### config.mk
export PLATFORM = ihp-sg13g2
export DESIGN_NAME = intra_filter_sum_pipe
export DESIGN_NICKNAME = d
export VERILOG_FILES = /design/src/rtl/intra_filter_sum_pipe.sv
export SDC_FILE = /design/constraint.sdc
export NUM_CORES = 1
export LEC_CHECK = 0
export ABC_CLOCK_PERIOD_IN_PS = 2400
export BUFFER_PORTS_ARGS = -buffer_cell sg13g2_buf_2
export CORE_UTILIZATION = 59
export CTS_CLUSTER_DIAMETER = 50
export DETAILED_ROUTE_END_ITERATION = 12
export GPL_ROUTABILITY_DRIVEN = 0
export PLACE_DENSITY = 0.8
export SLEW_MARGIN = 20
export SYNTH_ARGS = -nofsm -noshare
export SYNTH_HDL_FRONTEND = slang
export SYNTH_SLANG_ARGS = --single-unit
### constraint.sdc
create_clock -name clk -period 2.4 [get_ports clk]
set_clock_uncertainty 0.2 [all_clocks]
set_input_delay 0 -clock clk [delete_from_list [all_inputs] [get_ports clk]]
set_output_delay 0 -clock clk [all_outputs]
set_load 0.02 [all_outputs]
### src/rtl/intra_filter_sum_pipe.sv
// Intra angular filter tail: sums four tap products, rounds (+32)>>6, clips, and tags block ends.
// Optional INTRA_FILTER_CLIP_CNT_EN adds a saturating clip_cnt output.
module intra_filter_sum_pipe #(
   parameter int BIT_DEPTH     = 8,
   parameter int BLOCK_SAMPLES = 16,
   parameter int CNT_W         = 8
) (
   input  logic                 clk,
   input  logic                 rst,
   input  logic                 clear,
   input  logic                 in_valid,
   output logic                 in_ready,
   input  logic signed [15:0]   in_p0,
   input  logic signed [15:0]   in_p1,
   input  logic signed [15:0]   in_p2,
   input  logic signed [15:0]   in_p3,
   output logic                 out_valid,
   input  logic                 out_ready,
   output logic [BIT_DEPTH-1:0] out_pred,
`ifdef INTRA_FILTER_CLIP_CNT_EN
   output logic [15:0]          clip_cnt,
`endif
   output logic                 out_last
);

   localparam logic signed [17:0] MAXV = 18'((1 << BIT_DEPTH) - 1);
   localparam logic [CNT_W-1:0]   LAST = CNT_W'(BLOCK_SAMPLES - 1);

   logic [3:1]              r_vld_pipe;
   logic signed [16:0]      r_s1a, r_s1b;
   logic signed [17:0]      r_s2;
   logic [BIT_DEPTH-1:0]    r_pred;
   logic [CNT_W-1:0]        r_cnt;

   logic                    w_s1_en, w_s2_en, w_s3_en, w_out_xfer;
   logic signed [17:0]      w_r;
   logic                    w_neg, w_hi;
   logic [BIT_DEPTH-1:0]    w_pred;

   // A stage loads when it is empty or its content moves on this cycle.
   assign w_s3_en    = !r_vld_pipe[3] || out_ready;
   assign w_s2_en    = !r_vld_pipe[2] || w_s3_en;
   assign w_s1_en    = !r_vld_pipe[1] || w_s2_en;
   assign w_out_xfer = r_vld_pipe[3] && out_ready;

   assign in_ready  = w_s1_en && !clear;
   assign out_valid = r_vld_pipe[3];
   assign out_pred  = r_pred;
   assign out_last  = r_vld_pipe[3] && (r_cnt == LAST);

   assign w_r    = r_s2 >>> 6;
   assign w_neg  = w_r[17];
   assign w_hi   = !w_neg && (w_r > MAXV);
   assign w_pred = w_neg ? '0 : (w_hi ? {BIT_DEPTH{1'b1}} : w_r[BIT_DEPTH-1:0]);

   always_ff @(posedge clk or posedge rst) begin
      if (rst) begin
         r_vld_pipe <= '0;
         r_s1a      <= '0;
         r_s1b      <= '0;
         r_s2       <= '0;
         r_pred     <= '0;
         r_cnt      <= '0;
      end else if (clear) begin
         r_vld_pipe <= '0;
         r_cnt      <= '0;
      end else begin
         if (w_s1_en) begin
            r_vld_pipe[1] <= in_valid;
            if (in_valid) begin
               r_s1a <= 17'(in_p0) + 17'(in_p1);
               r_s1b <= 17'(in_p2) + 17'(in_p3);
            end
         end
         if (w_s2_en) begin
            r_vld_pipe[2] <= r_vld_pipe[1];
            if (r_vld_pipe[1])
               r_s2 <= 18'(r_s1a) + 18'(r_s1b) + 18'sd32;
         end
         if (w_s3_en) begin
            r_vld_pipe[3] <= r_vld_pipe[2];
            if (r_vld_pipe[2])
               r_pred <= w_pred;
         end
         // Counting at the output keeps the block tag immune to stalls.
         if (w_out_xfer)
            r_cnt <= (r_cnt == LAST) ? '0 : r_cnt + CNT_W'(1);
      end
   end

`ifdef INTRA_FILTER_CLIP_CNT_EN
   logic        r_s3_clip;
   logic [15:0] r_clip_cnt;

   assign clip_cnt = r_clip_cnt;

   // The clip flag rides alongside r_pred so it retires with its own sample.
   always_ff @(posedge clk or posedge rst) begin
      if (rst) begin
         r_s3_clip  <= 1'b0;
         r_clip_cnt <= '0;
      end else if (clear) begin
         r_clip_cnt <= '0;
      end else begin
         if (w_s3_en && r_vld_pipe[2])
            r_s3_clip <= w_neg || w_hi;
         if (w_out_xfer && r_s3_clip && (r_clip_cnt != 16'hFFFF))
            r_clip_cnt <= r_clip_cnt + 16'd1;
      end
   end
`endif

endmodule
== After elaboration in Yosys (flattened, before gate mapping) ==
Cells that the tools add are included.

* Bits in registers: 71
* Input port bits: 69
* Output and inout bits: 11
* Word-level logic and storage cells: 44

* Add/subtract/negate cells: 5
* Order comparisons: 1
* Equality and inequality tests: 1
* Multiplexer cells: 9
* Bitwise gates (word level): 1
* Reductions and logical operators: 19

{| class="wikitable"
|+ Operators by type and width
! kind !! count
|-
| $mux W8 || 5
|-
| $add A16 B16 Y17 || 2
|-
| $add A17 B17 Y18 || 1
|-
| $add A18 B7 Y18 const B || 1
|-
| $gt A12 B9 Y1 const B || 1
|-
| $reduce_and A3 Y1 || 3
|-
| $add A8 B1 Y8 const B || 1
|-
| $eq A8 B4 Y1 const B || 1
|-
| $reduce_bool A2 Y1 || 4
|-
| $logic_not A1 Y1 || 5
|-
| $logic_and A1 B1 Y1 || 4
|-
| $logic_or A1 B1 Y1 || 3
|-
| $mux W1 || 3
|-
| $mux W3 || 1
|-
| $not A1 Y1 || 1
|}

== Longest topological paths before layout ==
Gate-level depths: netlist of the first run.

* Depth in word-level cells: 6
* Gate-level depth with buffers: 13
* Mapped depth without buffers: 12

== Worst setup path before layout of the first run ==
Ideal clock, no wire load.

* Path type: reg-to-reg
* From: register r_s1a[7]
* To: register r_s2[15]
* Library setup time: 0.119 ns
* Arrival: 1.686 ns
* Data required time: 2.081 ns
* Path slack: 0.396 ns
* Cell stages (with the launch flop): 13
* Buffers on the path: 1
* Clock period less this slack: 2.004 ns
* Path through: dfrbpq_1 > buf_4 > xor2_1 > nand2_1 > a221oi_1 > o21ai_1 > nor4_2 > and2_1 > a22oi_1 > nand2_1 > a21oi_1 > or3_1 > a21o_1

* Longest elaborated chain between the ends: 2

{| class="wikitable"
|+ Ends and longest elaborated chain
! item !! line !! text
|-
| start, declared || 30 || <nowiki>logic signed [16:0] r_s1a, r_s1b;</nowiki>
|-
| start signal, assigned || 71 || <nowiki>r_s1a <= 17'(in_p0) + 17'(in_p1);</nowiki>
|-
| $add A17 B17 Y18 || 78 || <nowiki>r_s2 <= 18'(r_s1a) + 18'(r_s1b) + 18'sd32;</nowiki>
|-
| $add A18 B7 Y18 || 78 ||
|-
| end signal, assigned || 78 ||
|-
| end, declared || 31 || <nowiki>logic signed [17:0] r_s2;</nowiki>
|}

Every way passes these cells.
A chain may end at the register's enable or synchronous reset.

== Worst setup path in the final report of the first run ==
* From: input in_p1[0]
* To: register r_s1a[7]

* Longest elaborated chain between the ends: 1

{| class="wikitable"
|+ Ends and longest elaborated chain
! item !! line !! text
|-
| start, declared || 14 || <nowiki>input logic signed [15:0] in_p1,</nowiki>
|-
| $add A16 B16 Y17 || 71 ||
|}

Every way passes these cells.

==> out/metrics.yaml, run 1 <==
rows: 32
switching_share_pct: 27.7
syn_avg_cell_area_um2: 13.6
wirelength_metal2_um: 11900
seq_area_frac_synth_pct: 34.7
clkTransAtPathRegs_ns: 0.03
cap_violations: 0
antenna_cells: 0
drv_fanout: 1
layout-drive-gt1-share_pct: 13.9
die_area_mm2: 0.0255
crit_type: "primary input to flip-flop"
hold_viol: 1
final_nets: 963
powerDensity_mw_per_mm2: 341
dieWidth_um: 160
fmax_ghz: 0.417
clock_path_buffers: 2
synthesis.nets: 744
first_pass_iters: 5
cp-start-kind: "primary input"
grt_pass1_vias: 5482
coreArea_mm2: 0.0150
violations: "hold timing, fanout limit"
cp.arrival_ns: 2.41
grt_max_degree: 17
cts-root-buf: "buf_4"
yosysWarnings: 1
crit_fanout: 3
crit_path_end_kind: "flip-flop"
dp_hpwl_um: 13200
wl_per_cell_um: 25.3
combPwrFrac_pct: 32.6
vias: 5901
antenna_left: 0
viasPerCell: 6.51
seqPwrFrac_pct: 47.1
wl_metal4_um: 2440
die_h_um: 160
yosysTopAreaCell: "dfrbpq_1"
syn-cell-area_mm2: 0.00918
fin_crit_sh_pct: 99.9
clk_latency_ns: 0.33
switching_power_uw: 1170
dp.cells: 744
drc: 0
fin_crit_ns: 2.40
syn_to_final_growth_pct: 34.7
syn_inst: 675
status: "finished with violations"
min_path_type: "primary input to flip-flop"
grt_use_total_pct: 11.7
overflow: 0
wl_metal3_um: 8500
leakagePower_uw: 0.290
synth.most_common_cell: "nand2_1"
ys_top_cells_by_area: "dfrbpq_1, xnor2_1, o21ai_1"
synthFlopType: "dfrbpq_1"
ios: 80
fin_cells: 907
htree_levels: 4
cts_sinks: 65
n_tap_cell: 0
antenna_found_initial: 0
relSlewSlack_pct: 71.9
synthDistinctLibCells: 32
cts_tree: "done"
synth_top_area_share_pct: 34.7
worst_pin_slew_ns: 0.704
required_ns: 2.42
routed_wl_um: 22900
finalSetupViolCount: 0
hold-worst-slack_ns: -0.00270
drv_slew: 0
start_util_pct: 61.1
grt_pass1_wl_um: 35500
intPower_uw: 3050
io_buffer_count: 79
synthTopCellsByCount: "nand2_1, o21ai_1, nor2_1"
drtIter0Drc: 479
cts_buffers: 17
ir_drop_uv: 8800
clkPwrFrac_pct: 20.3
ys_ff_latch: 65
sequential cells by signal, indices dropped and copies added (netlist names):
signal      cells
out_pred        8
r_s1b          17
r_cnt           8
r_s1a          17
r_vld_pipe      3
r_s2           12
final timing paths:
| check | endpoint | startpoint | depth (start not counted) | slack [ns] |
|---|---|---|---|---|
| max | r_s1a[7]$_DFFE_PP0P_ | in_p1[0] | 13 | 0.003 |
| max reg2reg | r_s2[15]$_DFFE_PP0P_ | r_s1b[7]$_DFFE_PP0P_ | 11 | 0.15 |
| min in group asynchronous | r_s1a[6]$_DFFE_PP0P_ | rst | 3 | 0.18 |
| min reg2reg | r_s2[13]$_DFFE_PP0P_ | r_s2[13]$_DFFE_PP0P_ | 2 | 0.09 |
| min | r_s1a[12]$_DFFE_PP0P_ | in_p0[10] | 5 | -0.003 |
| max in group asynchronous | r_s2[12]$_DFFE_PP0P_ | rst | 5 | 1.29 |
cell families after synthesis:
logic type	after synthesis	synth area share, %
compound gates	157	16.8
xor+xnor	97	15.3
buf+inv	56	4.17
flops	65	34.7
mux	15	2.96
simple gates	285	26.0
power by group through the flow:
stage               Combinational [µW]  Clock, µW  Sequential (µW)
global placement                  1020          0             1980
finish                            1380        856             1990
global route                      1500        912             2010
CTS                               1290        854             1980
detailed placement                1060          0             1990
floorplan                          803          0             1970
routing by layer:
metal | GRT usage (%) | up-vias | share of wire, %
Metal4 | 1.12 | 4 | 11
Metal3 | 15.2 | 397 | 37
Metal2 | 32.9 | 2711 | 52
Metal1 | - | 2789 | -
Metal5 | 0 | - | 0.10
through the flow:
step	util, %	cell area [µm²]	TNS, ns	worst slack [ns]	total power (µW)
2_1_floorplan	-	9180	0	0.396	2770
3_3_place_gp	65.3	9820	0	0.277	3000
3_5_place_dp	65.3	9820	0	0.200	3040
4_1_cts	80.8	12200	0	0.00703	4120
5_1_grt	82.2	12400	-0.292	-0.0791	4430
6_report	82.2	12400	0	0.00307	4220
layout by cell type, fill, tap and decap left out, drive strengths merged:
master	instances
a21o	13
a21oi	46
a221oi	10
a22oi	8
and2	22
and3	2
and4	2
buf	143
dfrbpq	65
dlygate4sd2	2
dlygate4sd3	110
inv	33
mux2	15
nand2	95
nand2b	10
nand3	27
nand4	7
nor2	69
nor2b	5
nor3	14
nor4	8
o21ai	80
or2	16
or3	7
or4	1
xnor2	66
xor2	31
worst max-delay path: stages:
cell           delay (ns)
dlygate4sd3_1        0.36
buf_2                0.09
and2_2               0.12
a221oi_1             0.08
buf_2                0.11
o21ai_1              0.20
and4_2               0.26
nor3_2               0.06
buf_1                0.09
xnor2_1              0.12
dlygate4sd3_1        0.42
a21oi_1              0.12
dlygate4sd3_1        0.39
what timing repair did:
item	in CTS	in global routing
hold endpoints to repair	70	1
hold buffers	114	2
setup buffers	0	20
endpoints found under the setup margin	0	16
resized for setup	0	21
area by class of cell:
| type | instances | area [µm²] |
|---|---|---|
| fillers | 500 | 2670 |
| inverters | 18 | 98.0 |
| clock inverters | 15 | 81.6 |
| clock buffers | 17 | 392 |
| repair buffers | 238 | 2890 |
| multi-input cells | 554 | 5720 |
| flip-flops and latches | 65 | 3180 |
No activity file was read; power rests on OpenSTA's default activity.
==> run 2, diff against run 1 <==
ABC_CLOCK_PERIOD_IN_PS = not set   (was 2400)
MAX_ROUTING_LAYER = Metal4   (was not set)
==> out/metrics.yaml, run 2 (same netlist as run 1, synthesis figures left out) <==
status: "finished with violations"
violations: "fanout limit, setup timing"
worst_pin_slew_ns: 0.707
drv_slew: 0
grt_max_degree: 17
required_ns: 2.42
ir_drop_uv: 8840
seqPwrFrac_pct: 47.0
hold_viol: 0
overflow: 0
coreArea_mm2: 0.0150
critPathSlowestCell: "dlygate4sd3_1"
antenna_left: 0
fmax_ghz: 0.402
crit_fanout: 3
wl_metal4_um: 3000
powerDensity_mw_per_mm2: 342
rows: 32
finalSetupViolCount: 7
drv_fanout: 1
clk_latency_ns: 0.33
final_common_cell: "dlygate4sd3_1"
wl_metal3_um: 8870
cp.arrival_ns: 2.50
fin_cells: 907
final_cell_mix: "dlygate4sd3_1, nand2_1, buf_2"
die_h_um: 160
syn_to_final_growth_pct: 34.7
min_path_type: "primary input to flip-flop"
dp_hpwl_um: 13200
intPower_uw: 3050
fin_crit_sh_pct: 104
cap_violations: 0
ios: 80
fin_crit_ns: 2.48
cts_sinks: 65
drtIter0Drc: 568
dp.cells: 744
leakagePower_uw: 0.288
cts_buffers: 17
setup_slack_ns: -0.0847
cts-root-buf: "buf_4"
combPwrFrac_pct: 32.8
grt_pass1_wl_um: 35600
relSlewSlack_pct: 71.8
htree_levels: 4
drc: 0
hold-worst-slack_ns: 0.0233
vias: 6025
antenna_cells: 0
first_pass_iters: 8
largestRegisters: "r_s1a x17, r_s1b x17, r_s2 x12"
final_nets: 963
switching_power_uw: 1180
worst_path_largest_cell_delay_ns: 0.37
clkPwrFrac_pct: 20.3
totalPowerFinal_uw: 4230
clock_path_buffers: 2
clkTransAtPathRegs_ns: 0.03
crit_path_end_kind: "flip-flop"
grt_pass1_vias: 5515
n_tap_cell: 0
place_ws_ns: 0.200
wl_per_cell_um: 26.5
antenna_found_initial: 0
die_area_mm2: 0.0255
crit_chain: "dlygate4sd3_1 -> buf_2 -> and2_2 -> a221oi_1 -> buf_2 -> o21ai_1 -> and4_2 -> buf_1 -> nor4_2 -> nor3_1 -> o21ai_1 -> buf_1 -> a221oi_1 -> or3_2 -> a21oi_2 -> xnor2_1 -> mux2_1"
cts_tree: "done"
cp-start-kind: "primary input"
viasPerCell: 6.64
start_util_pct: 61.1
wirelength_metal2_um: 12200
io_buffer_count: 79
switching_share_pct: 27.9
dieWidth_um: 160
layout-drive-gt1-share_pct: 13.9
routed_wl_um: 24000
grt_use_total_pct: 16.3
crit_type: "primary input to flip-flop"
run 2: area by class of cell:
| type | count | area (µm²) |
|---|---|---|
| clock inverters | 15 | 81.6 |
| multi-input cells | 554 | 5720 |
| clock buffers | 17 | 392 |
| flip-flops and latches | 65 | 3180 |
| inverters | 18 | 98.0 |
| repair buffers | 238 | 2890 |
| fillers | 510 | 2670 |
run 2: power by group through the flow:
stage                     Sequential [µW]  Combinational [µW]  Clock [µW]
final                                1990                1390         858
after global routing                 2010                1510         914
after CTS                            1980                1290         854
after detailed placement             1990                1060           0
after global placement               1980                1020           0
after floorplan                      1970                 803           0
run 2: layer usage:
metal	vias up	part of all wire, %	track usage, %
Metal3	441	37	15.2
Metal2	2797	51	32.9
Metal4	0	12	1.12
Metal5	-	0	-
Metal1	2787	-	-
run 2: worst paths after layout:
check / slack (ns) / startpoint / cells after the start / endpoint
max: -0.08 / in_p1[0] / 17 / r_s1a[15]$_DFFE_PP0P_
min in group asynchronous: 0.18 / rst / 3 / r_s1a[6]$_DFFE_PP0P_
min reg2reg: 0.09 / r_s2[13]$_DFFE_PP0P_ / 2 / r_s2[13]$_DFFE_PP0P_
max in group asynchronous: 1.30 / rst / 5 / r_s2[12]$_DFFE_PP0P_
min: 0.02 / in_p0[10] / 5 / r_s1a[12]$_DFFE_PP0P_
max reg2reg: 0.14 / r_s1b[7]$_DFFE_PP0P_ / 11 / r_s2[15]$_DFFE_PP0P_
run 2: through the flow:
step | utilization (%) | instance area, µm² | TNS [ns]
after floorplan | - | 9180 | 0
after global placement | 65.3 | 9820 | 0
after detailed placement | 65.3 | 9820 | 0
after CTS | 80.8 | 12200 | 0
after global routing | 82.2 | 12400 | -0.786
final | 82.2 | 12400 | -0.272
run 2: repair_timing:
item,in CTS,in global routing
resized for setup,0,21
setup buffers,0,20
hold buffers,114,2
endpoints found under the hold margin,70,1
endpoints found under the setup margin,0,16
run 2: critical path: cells and delay by family:
family                    cells  cell delay, ns
AOI/OAI and AO/OA             5            0.59
xor gates and xnor gates      1            0.10
buffers and inverters         5            0.86
muxes                         1            0.10
and+or+nand+nor               5            0.87
